--- src/rtl/dpram_port_seq.sv ---
// Burst sequencer for one port of a true dual-port RAM: write/read bursts in, registered RAM port out.
// Optional macro DPRAM_PORT_SEQ_BOUNDARY_CHECK_EN rejects bursts that would run past the top address.
module dpram_port_seq #(
  parameter int WIDTH   = 8,
  parameter int ADDRESS = 6
) (
  input  logic               clk,
  input  logic               rst,
  input  logic               cmd_valid,
  output logic               cmd_ready,
  input  logic               cmd_write,
  input  logic [ADDRESS-1:0] cmd_addr,
  input  logic [ADDRESS-1:0] cmd_len,
  input  logic               wdata_valid,
  output logic               wdata_ready,
  input  logic [WIDTH-1:0]   wdata,
  output logic               rdata_valid,
  output logic [WIDTH-1:0]   rdata,
  output logic               cmd_err,
  output logic               busy,
  output logic               ram_wr_en,
  output logic [ADDRESS-1:0] ram_addr,
  output logic [WIDTH-1:0]   ram_data_in,
  input  logic [WIDTH-1:0]   ram_data_out
);

  localparam logic [1:0] IDLE  = 2'd0;
  localparam logic [1:0] WRITE = 2'd1;
  localparam logic [1:0] READ  = 2'd2;
  localparam logic [1:0] DRAIN = 2'd3;

  logic [1:0]         state_reg;
  logic [ADDRESS-1:0] cur_addr_reg;
  logic [ADDRESS-1:0] cnt_reg;
  // Bit 0: address presented to the RAM; bit 1: RAM output now holds that beat.
  logic [1:0]         pipe_reg;
  logic               ram_wr_en_reg;
  logic [ADDRESS-1:0] ram_addr_reg;
  logic [WIDTH-1:0]   ram_data_in_reg;

  logic cmd_fire;
  logic wdata_fire;
  logic cmd_reject;

  assign cmd_ready   = (state_reg == IDLE);
  assign wdata_ready = (state_reg == WRITE);
  assign busy        = (state_reg != IDLE);
  assign cmd_fire    = cmd_valid & cmd_ready;
  assign wdata_fire  = wdata_valid & wdata_ready;

  assign ram_wr_en   = ram_wr_en_reg;
  assign ram_addr    = ram_addr_reg;
  assign ram_data_in = ram_data_in_reg;
  assign rdata_valid = pipe_reg[1];
  assign rdata       = ram_data_out;

`ifdef DPRAM_PORT_SEQ_BOUNDARY_CHECK_EN
  logic [ADDRESS:0] cmd_end;
  logic             cmd_err_reg;

  // The carry out of start+len means the last beat would wrap past the top address.
  assign cmd_end    = {1'b0, cmd_addr} + {1'b0, cmd_len};
  assign cmd_reject = cmd_end[ADDRESS];
  assign cmd_err    = cmd_err_reg;

  always_ff @(posedge clk) begin
    if (rst) begin
      cmd_err_reg <= 1'b0;
    end else begin
      cmd_err_reg <= cmd_fire & cmd_reject;
    end
  end
`else
  assign cmd_reject = 1'b0;
  assign cmd_err    = 1'b0;
`endif

  always_ff @(posedge clk) begin
    if (rst) begin
      pipe_reg <= 2'b00;
    end else begin
      pipe_reg <= {pipe_reg[0], (state_reg == READ)};
    end
  end

  always_ff @(posedge clk) begin
    if (rst) begin
      state_reg       <= IDLE;
      cur_addr_reg    <= '0;
      cnt_reg         <= '0;
      ram_wr_en_reg   <= 1'b0;
      ram_addr_reg    <= '0;
      ram_data_in_reg <= '0;
    end else begin
      case (state_reg)
        IDLE: begin
          ram_wr_en_reg <= 1'b0;
          if (cmd_fire && !cmd_reject) begin
            cur_addr_reg <= cmd_addr;
            cnt_reg      <= cmd_len;
            state_reg    <= cmd_write ? WRITE : READ;
          end
        end
        WRITE: begin
          if (wdata_fire) begin
            ram_wr_en_reg   <= 1'b1;
            ram_addr_reg    <= cur_addr_reg;
            ram_data_in_reg <= wdata;
            cur_addr_reg    <= cur_addr_reg + 1'b1;
            if (cnt_reg == '0) begin
              state_reg <= IDLE;
            end else begin
              cnt_reg <= cnt_reg - 1'b1;
            end
          end else begin
            ram_wr_en_reg <= 1'b0;
          end
        end
        READ: begin
          ram_wr_en_reg <= 1'b0;
          ram_addr_reg  <= cur_addr_reg;
          cur_addr_reg  <= cur_addr_reg + 1'b1;
          if (cnt_reg == '0) begin
            state_reg <= DRAIN;
          end else begin
            cnt_reg <= cnt_reg - 1'b1;
          end
        end
        DRAIN: begin
          ram_wr_en_reg <= 1'b0;
          // Leave once the last issued beat has moved into the output stage.
          if (!pipe_reg[0]) begin
            state_reg <= IDLE;
          end
        end
        default: begin
          state_reg <= IDLE;
        end
      endcase
    end
  end

endmodule

--- config.mk ---
export PLATFORM = asap7
export DESIGN_NAME = dpram_port_seq
export DESIGN_NICKNAME = d
export VERILOG_FILES = /design/src/rtl/dpram_port_seq.sv
export SDC_FILE = /design/constraint.sdc
export NUM_CORES = 1
export LEC_CHECK = 0
export ABC_AREA = 0
export BUFFER_PORTS_ARGS = -buffer_cell BUFx2_ASAP7_75t_R
export CAP_MARGIN = 40
export CORE_AREA = 3 3 9.6 16.2
export CORNER = TC
export DETAILED_ROUTE_END_ITERATION = 16
export DIE_AREA = 0 0 12.6 19.2
export SLEW_MARGIN = 0
export SYNTH_ARGS = -nofsm -noshare
export SYNTH_HDL_FRONTEND = slang
export SYNTH_SLANG_ARGS = --single-unit
export TNS_END_PERCENT = 50
--- constraint.sdc ---
# times in ps, capacitances in fF
create_clock -name clk -period 300 [get_ports clk]
set_input_delay 60 -clock clk [delete_from_list [all_inputs] [get_ports clk]]
set_output_delay 60 -clock clk [all_outputs]
set_load 5 [all_outputs]
==> impl_metrics.yaml, run 1 <==
hold_path:
  worstHoldPathType: "primary input to flip-flop"
  hp-start: "cmd_addr[4]"
finish:
  nets: 271
  drive_gt1_share_pct: 39.7
  n_fill_cell: 438
  largest_register_ffs: 8
  fin_util_pct: 35.6
  fin_cells: 335
  syn2layout_area_growth_pct: 22.2
  antenna_cells: 0
synthesis:
  syn_avg_cell_area_um2: 0.121
  ys.flop_type: "DFFHQNx1"
  yosys_warnings: 1
  yosysMostFrequentCell: "DFFHQNx1"
  synth_seq_cells: 31
  synth_area_leaders: "DFFHQNx1, AO21x1, OA211x2"
  syn_inst: 204
  async_flop_share_pct: 0
  syn-cell-area_um2: 24.7
  yosysTopAreaCell: "DFFHQNx1"
  synth_nets: 237
  synth.top_cells.by_count: "DFFHQNx1, INVx1, AO21x1"
  synth_top_area_share_pct: 36.6
  synth_seq_area_share_pct: 36.6
  synth_cell_type_count: 29
floorplanning:
  rows: 48
  initial_utilization_pct: 29.1
  die-area_um2: 242
  die_h_um: 19.2
  core_area_um2: 84.7
  fp.dieW_um: 12.6
  pin_count: 61
clock_tree:
  cts_buffers: 5
  cts_tree: "done"
  htree_levels: 2
  clock-sinks: 31
  clk_latency_ps: 55
  cts_setup_buffers: 0
  ctsHoldBuffers: 0
  cts-root-buf: "BUFx4"
  clk_pin_slew_ps: 20
  cts_resized: 0
  clk_path_buf_depth: 2
global_route:
  grt_pass1_wl_um: 921
  grt_pass1_vias: 1778
  gr-total-overflow: 0
  grt_max_degree: 19
  grtUsageTotal_pct: 3.06
power:
  p_sw_share_pct: 40.5
  p_sw_mw: 0.272
  power_mw: 0.672
  vdd.ir_drop.worst_uv: 2820
  p_per_area_mw_per_mm2: 22300
  p_clk_share_pct: 13.8
  internal-power_mw: 0.400
  combPwrFrac_pct: 53.5
  seq_power_share_pct: 32.8
  p_leak_nw: 24.2
setup_path:
  endpoint_kind: "primary output"
  crit_path_start_kind: "flip-flop"
  crit_required_ps: 240
  critPathKind: "flip-flop to primary output"
  worstPathArrival_ps: 224
  critPathMaxFanout: 14
  critPathLaunch: "state_reg[0]"
  r2r_start: "state_reg[1]"
detailed_routing:
  drtIter0Drc: 48
  drc: 0
  num_vias: 1817
  wl_per_cell_um: 1.83
  dr_wl_m4_um: 60
  drt_pass1_iterations: 3
  wl_m3_um: 300
  antenna_left: 0
  drt-total-wl_um: 614
  wl_m2_um: 201
  detail_route.vias_per_cell: 5.42
timing:
  hold_viol_final: 0
  max-slew-margin-rel_pct: 61.6
  worst_pin_slew_ps: 123
  fin_crit_sh_pct: 94.5
  min_period_ps: 284
  finClkSkew_ps: 2.97
  grt_setup_unrepaired: "false"
  maxSlewViolCount: 0
  setup_viol: 0
  max_freq_mhz: 3530
  tns_ps: 0
flow_run:
  maxCapViolCount: 0
placed_design:
  place.gp.congestion: 0.494
  dp_cells: 327
  hpwl_um: 513
  port_buffers: 43
run_status:
  outcome: "complete, no violations"
[per-stage QoR]
stage | hold WS [ps] | area (um2) | worst slack, ps
2_1_floorplan | 51.5 | 24.7 | 65.5
3_3_place_gp | 54.6 | 29.2 | 24.5
3_5_place_dp | 54.5 | 29.2 | 19.4
4_1_cts | 32.6 | 30.1 | 15.9
5_1_grt | 31.9 | 30.2 | 6.37
6_report | 32.9 | 30.2 | 16.4
[layout make-up]
cell class / count / area, um2 / area share [%]
clock buffers: 8 / 0.860 / 2.85
repair buffers: 49 / 3.66 / 12.1
well taps: 96 / 2.80 / 9.28
multi-input cells: 119 / 12.4 / 41.1
flip-flops and latches: 31 / 9.04 / 30.0
inverters: 31 / 1.37 / 4.54
tie cells: 1 / 0.0437 / 0.145
[power by group through the flow]
stage | clock network [mW] | logic, mW | registers, mW
after detailed placement | 0 | 0.360 | 0.226
after floorplan | 0 | 0.321 | 0.217
after global placement | 0 | 0.360 | 0.226
after global routing | 0.0970 | 0.378 | 0.223
final | 0.0925 | 0.360 | 0.220
after CTS | 0.0939 | 0.361 | 0.221
[logic make-up (layout without fill, tap and decap cells)]
kind of cell / count (synthesis) / in the layout / share of synthesized area (%)
flip-flops: 31 / 31 / 36.6
AO/OA/AOI/OAI: 70 / 70 / 31.5
XOR/XNOR: 2 / 2 / 1.36
AND/OR/NAND/NOR: 47 / 47 / 17.1
buffers and inverters: 53 / 88 / 13.2
other: 1 / 1 / 0.177
[worst paths after layout]
kind / endpoint / slack, ps / cells after the start
max reg2reg: cnt_reg[5] / 32 / 4
max: wdata_ready / 16 / 3
min reg2reg: pipe_reg[1] / 55 / 1
min: cur_addr_reg[4] / 33 / 3
[per-layer routing]
metal  GRT usage, %  vias to the layer above  part of all wire [%]
M2             5.11                      925                    33
M3             6.28                       96                    49
M1                -                      759                     -
M6                0                        0                     0
M7                0                        -                     0
M5             2.11                        0                   8.3
M4             1.48                       37                   9.8
[critical path: stages (launching register included)]
cell and delay [ps]:
DFFHQNx1 71, INVx2 35, AND2x2 33, BUFx2 27
[cells in the final DEF (no fill, tap or decap)]
cell type  Yosys  layout
AND2x2         9       9
AND3x1         7       7
AND4x1         3       3
AO21x1        25      25
AO221x1        2       2
AO22x1         1       1
AO31x2         1       1
AO32x1         8       8
AOI211x1       2       2
AOI21x1        5       5
BUFx10         0       1
BUFx2         16      45
BUFx3          2       6
BUFx4          0       5
DFFHQNx1      31      31
INVx1         30      30
INVx2          1       1
NAND2x1       11      10
NAND2x2        0       1
NOR2x1         8       8
OA211x2       18      18
OA21x2         4       4
OA31x2         1       1
OAI21x1        3       3
OR2x2          2       2
OR3x1          5       5
OR5x1          2       2
TIELOx1        1       1
XNOR2x1        1       1
XOR2x2         1       1
Note: power is estimated with default switching activity, not from simulation.
==> run 2: changes to the inputs <==
- CTS_BUF_LIST: default -> BUFx8_ASAP7_75t_R
==> run 2 against run 1 <==
Combinational power about the same. Cell count did not move. Global-route usage barely moved. Cell area up 0.34%. Utilization grew 0.12 points. Sequential cell count did not move. Largest cell class unchanged.
==> impl_metrics.yaml, run 2 (same netlist as run 1, synthesis figures left out) <==
setup_path:
  crit_top_cell: "NAND2x1"
  slowest_stage: "DFFHQNx1"
  crit_path_max_incr_delay_ps: 87
  crit_required_ps: 342
  critPathMaxFanout: 14
  worstPathArrival_ps: 325
  path_delay_family: "simple AND/OR/NAND/NOR gates"
  crit_chain: "AND2x2 -> NAND2x1 -> NAND2x1 -> OA211x2"
  critPathKind: "flip-flop to flip-flop"
  endpoint_kind: "flip-flop"
  crit_path_start_kind: "flip-flop"
  critPathBufInv: 0
power:
  p_leak_nw: 24.3
  p_clk_share_pct: 15.0
  p_sw_mw: 0.274
  p_sw_share_pct: 40.1
  p_per_area_mw_per_mm2: 22600
  seq_power_share_pct: 32.5
  combPwrFrac_pct: 52.5
  vdd.ir_drop.worst_uv: 3410
  internal-power_mw: 0.409
timing:
  max-slew-margin-rel_pct: 61.6
  setup_viol: 0
  max_freq_mhz: 3530
  min_period_ps: 283
  worst_pin_slew_ps: 123
  finClkSkew_ps: 1.99
  hold_slack_ps: 42.4
  hold_viol_final: 0
  grt_setup_unrepaired: "false"
  tns_ps: 0
  fin_crit_sh_pct: 94.4
  maxSlewViolCount: 0
finish:
  fin_cells: 335
  final_common_cell: "BUFx2"
  layout_common_cells: "BUFx2, INVx1, DFFHQNx1, AO21x1, OA211x2"
  drive_gt1_share_pct: 38.5
  multi_input_area_um2: 12.3
  nets: 271
  largest_register_ffs: 8
  syn2layout_area_growth_pct: 22.6
  antenna_cells: 0
  register_area_um2: 9.04
  final_area_um2: 30.3
  n_fill_cell: 433
floorplanning:
  initial_utilization_pct: 29.1
  die-area_um2: 242
  pin_count: 61
  die_h_um: 19.2
  fp.dieW_um: 12.6
  rows: 48
  core_area_um2: 84.7
clock_tree:
  cts_resized: 0
  htree_levels: 2
  cts-root-buf: "BUFx8"
  cts_tree: "done"
  ctsHoldBuffers: 0
  cts_setup_buffers: 0
  clk_pin_slew_ps: 14
  cts_buffers: 5
  clk_path_buf_depth: 2
  clk_latency_ps: 47
  clock-sinks: 31
detailed_routing:
  drtIter0Drc: 55
  drt-total-wl_um: 615
  antenna_left: 0
  drc: 0
  detail_route.vias_per_cell: 5.53
  wl_per_cell_um: 1.84
  drt_pass1_iterations: 3
  num_vias: 1851
global_route:
  use_m3_pct: 6.23
  top_usage_layer: "M3"
  grt_pass1_wl_um: 918
  grtUsageTotal_pct: 3.03
  grt_pass1_vias: 1766
  grt_use_m2_pct: 5.14
  grt_use_m4_pct: 1.43
  gr-total-overflow: 0
  grt_max_degree: 19
placed_design:
  dp_cells: 327
  place.gp.congestion: 0.494
  postPlaceCellArea_um2: 29.2
  port_buffers: 43
  hpwl_um: 513
hold_path:
  worstHoldPathType: "primary input to flip-flop"
run_status:
  outcome: "complete, no violations"
flow_run:
  maxCapViolCount: 0
run 2: cell types whose count changed in the layout (fill, tap and decap cells not counted), sizes merged:
| cell | before | now |
|---|---|---|
| BUF | 57 | 54 |
| INV | 31 | 34 |
run 2: cell type report:
class / instances / area share (%)
tap: 96 / 9.25
tie: 1 / 0.145
multi-input combinational: 119 / 40.8
timing repair buffer: 49 / 12.1
sequential: 31 / 29.9
clock buffer: 5 / 2.89
clock inverter: 3 / 0.482
inverter: 31 / 4.53
run 2: worst paths after layout:
check	from	endpoint	slack, ps	depth (start not counted)
min	cmd_addr[4]	cur_addr_reg[4]	42	3
max	state_reg[1]	ram_addr[5]	17	4
max reg2reg	state_reg[1]	ram_addr[5]	17	4
min reg2reg	pipe_reg[0]	pipe_reg[1]	54	1
run 2: tightest hold or removal path, delay by kind of cell:
family | cells | cell delay (ps)
AOI/OAI and AO/OA | 2 | 26
buffers and inverters | 1 | 16
run 2: stage by stage:
stage	total power [mW]	worst slack, ps	util [%]
global placement	0.585	24.5	34.5
finish	0.683	16.8	35.7
floorplan	0.538	65.5	-
detailed placement	0.586	19.4	34.5
CTS	0.688	17.2	35.7
global route	0.709	2.35	35.7
run 2: power by group through the flow:
stage	clock network, mW	logic [mW]	registers, mW
after floorplan	0	0.321	0.217
final	0.103	0.359	0.222
after detailed placement	0	0.360	0.226
after CTS	0.105	0.361	0.222
after global routing	0.107	0.377	0.225
after global placement	0	0.360	0.226
run 2: routing by layer:
| metal | vias to the layer above | share of wire (%) | routed length [um] |
|---|---|---|---|
| M7 | - | 0 | 0 |
| M6 | 0 | 0 | 0 |
| M5 | 0 | 8.3 | 51 |
| M4 | 34 | 10 | 62 |
| M3 | 111 | 48 | 298 |
| M2 | 947 | 33 | 202 |
| M1 | 759 | - | - |
==> run 3: changes to the inputs <==
- clock period: 300 -> 360 ps (I/O delays scaled with it)
==> run 3 against run 2 <==
Via count grew 1.4%. Sequential power shrank 16%. Sequential cell count is the same. Worst hold slack gained 12 ps. Register-to-register slack gained 53 ps. Critical path type is now flip-flop to primary output. Critical endpoint is now wdata_ready.
==> impl_metrics.yaml, run 3 (same netlist as run 1, synthesis figures left out) <==
global_route:
  gr-total-overflow: 0
  grt_pass1_vias: 1776
  grtUsageTotal_pct: 3.09
  grt_pass1_wl_um: 942
  grt_max_degree: 22
setup_path:
  endpoint_kind: "primary output"
  critPathKind: "flip-flop to primary output"
  r2r_start: "state_reg[1]"
  critPathMaxFanout: 14
  r2r_cells: 4
  crit_required_ps: 288
  crit_path_start_kind: "flip-flop"
  worstPathArrival_ps: 224
  regToRegEndpoint: "cur_addr_reg[3]"
  r2r_slack_ps: 70
  worstSetupEndpoint: "wdata_ready"
  critPathLaunch: "state_reg[0]"
detailed_routing:
  drc: 0
  detail_route.vias_per_cell: 5.67
  drtIter0Drc: 50
  num_vias: 1876
  drt-total-wl_um: 609
  wl_per_cell_um: 1.84
  drt_pass1_iterations: 3
  antenna_left: 0
floorplanning:
  die_h_um: 19.2
  initial_utilization_pct: 29.1
  rows: 48
  core_area_um2: 84.7
  pin_count: 61
  die-area_um2: 242
  fp.dieW_um: 12.6
clock_tree:
  clk_latency_ps: 47
  clk_pin_slew_ps: 14
  htree_levels: 2
  ctsHoldBuffers: 0
  cts_buffers: 5
  clock-sinks: 31
  cts_tree: "done"
  clk_path_buf_depth: 2
  cts_setup_buffers: 0
  cts_resized: 0
  cts-root-buf: "BUFx8"
timing:
  worst_pin_slew_ps: 162
  min_period_ps: 296
  finClkSkew_ps: 1.69
  maxSlewViolCount: 0
  tns_ps: 0
  fin_crit_sh_pct: 82.1
  grt_setup_unrepaired: "false"
  max_freq_mhz: 3380
  hold_slack_ps: 54.2
  setup_viol: 0
  hold_viol_final: 0
  max-slew-margin-rel_pct: 49.4
power:
  combPwrFrac_pct: 51.5
  seq_power_share_pct: 33.2
  p_clk_share_pct: 15.3
  p_sw_mw: 0.225
  p_sw_share_pct: 40.2
  internal-power_mw: 0.335
  p_leak_nw: 23.8
  vdd.ir_drop.worst_uv: 2700
  p_per_area_mw_per_mm2: 18700
finish:
  largest_register_ffs: 8
  layout_common_cells: "BUFx2, INVx1, DFFHQNx1, AO21x1, OA211x2"
  antenna_cells: 0
  nets: 267
  final_common_cell: "BUFx2"
  drive_gt1_share_pct: 37.4
  syn2layout_area_growth_pct: 21.2
hold_path:
  worstHoldPathType: "flip-flop to flip-flop"
placed_design:
  port_buffers: 43
  hpwl_um: 496
  place.gp.congestion: 0.489
flow_run:
  maxCapViolCount: 0
run_status:
  outcome: "complete, no violations"
run 3: per-layer routing:
| metal | share of wire, % | track usage, % | vias up | wire (um) |
|---|---|---|---|---|
| M6 | 0 | 0 | 0 | 0 |
| M3 | 48 | 6.18 | 99 | 294 |
| M2 | 32 | 5.13 | 990 | 196 |
| M1 | - | - | 751 | - |
| M5 | 8.7 | 2.24 | 0 | 53 |
| M4 | 11 | 1.66 | 36 | 65 |
| M7 | 0 | 0 | - | 0 |
run 3: power groups by stage:
stage	combinational (mW)	sequential [mW]	clock, mW
final	0.288	0.186	0.0858
after global routing	0.305	0.188	0.0904
after CTS	0.291	0.186	0.0874
after detailed placement	0.290	0.189	0
after global placement	0.290	0.189	0
after floorplan	0.268	0.181	0
run 3: worst min-delay path by stage:
stage / from / end / slack (ps) / cells past startpoint
CTS: pipe_reg[0] / pipe_reg[1] / 54 / 1
detailed placement: pipe_reg[0] / pipe_reg[1] / 55 / 1
floorplan: pipe_reg[0] / pipe_reg[1] / 52 / 1
global route: wdata[1] / ram_data_in[1] / 56 / 2
finish: pipe_reg[0] / pipe_reg[1] / 54 / 1
global placement: pipe_reg[0] / pipe_reg[1] / 54 / 1
run 3: critical path, stage by stage, from the launching register on:
cell	delay [ps]
DFFHQNx1	75
INVx2	40
AND2x2	33
BUFx2	27
run 3: area by class of cell:
| cell class | instances | area (um2) |
|---|---|---|
| tie | 1 | 0.0437 |
| inverter | 31 | 1.37 |
| multi-input combinational | 119 | 12.3 |
| timing repair buffer | 45 | 3.31 |
| clock inverter | 3 | 0.146 |
| tap | 96 | 2.80 |
| fill | 454 | 54.8 |
| sequential | 31 | 9.04 |
| clock buffer | 5 | 0.875 |
run 3: metrics by stage:
stage / std cells / area, um2 / utilization, % / setup slack [ps] / power (mW)
6_report: 331 / 29.9 / 35.3 / 64.4 / 0.560
5_1_grt: 331 / 29.9 / 35.3 / 56.7 / 0.583
4_1_cts: 331 / 29.9 / 35.3 / 62.3 / 0.564
3_5_place_dp: 323 / 28.9 / 34.1 / 75.0 / 0.479
3_3_place_gp: 323 / 28.9 / 34.1 / 75.0 / 0.479
2_1_floorplan: 204 / 24.7 / - / 113 / 0.448
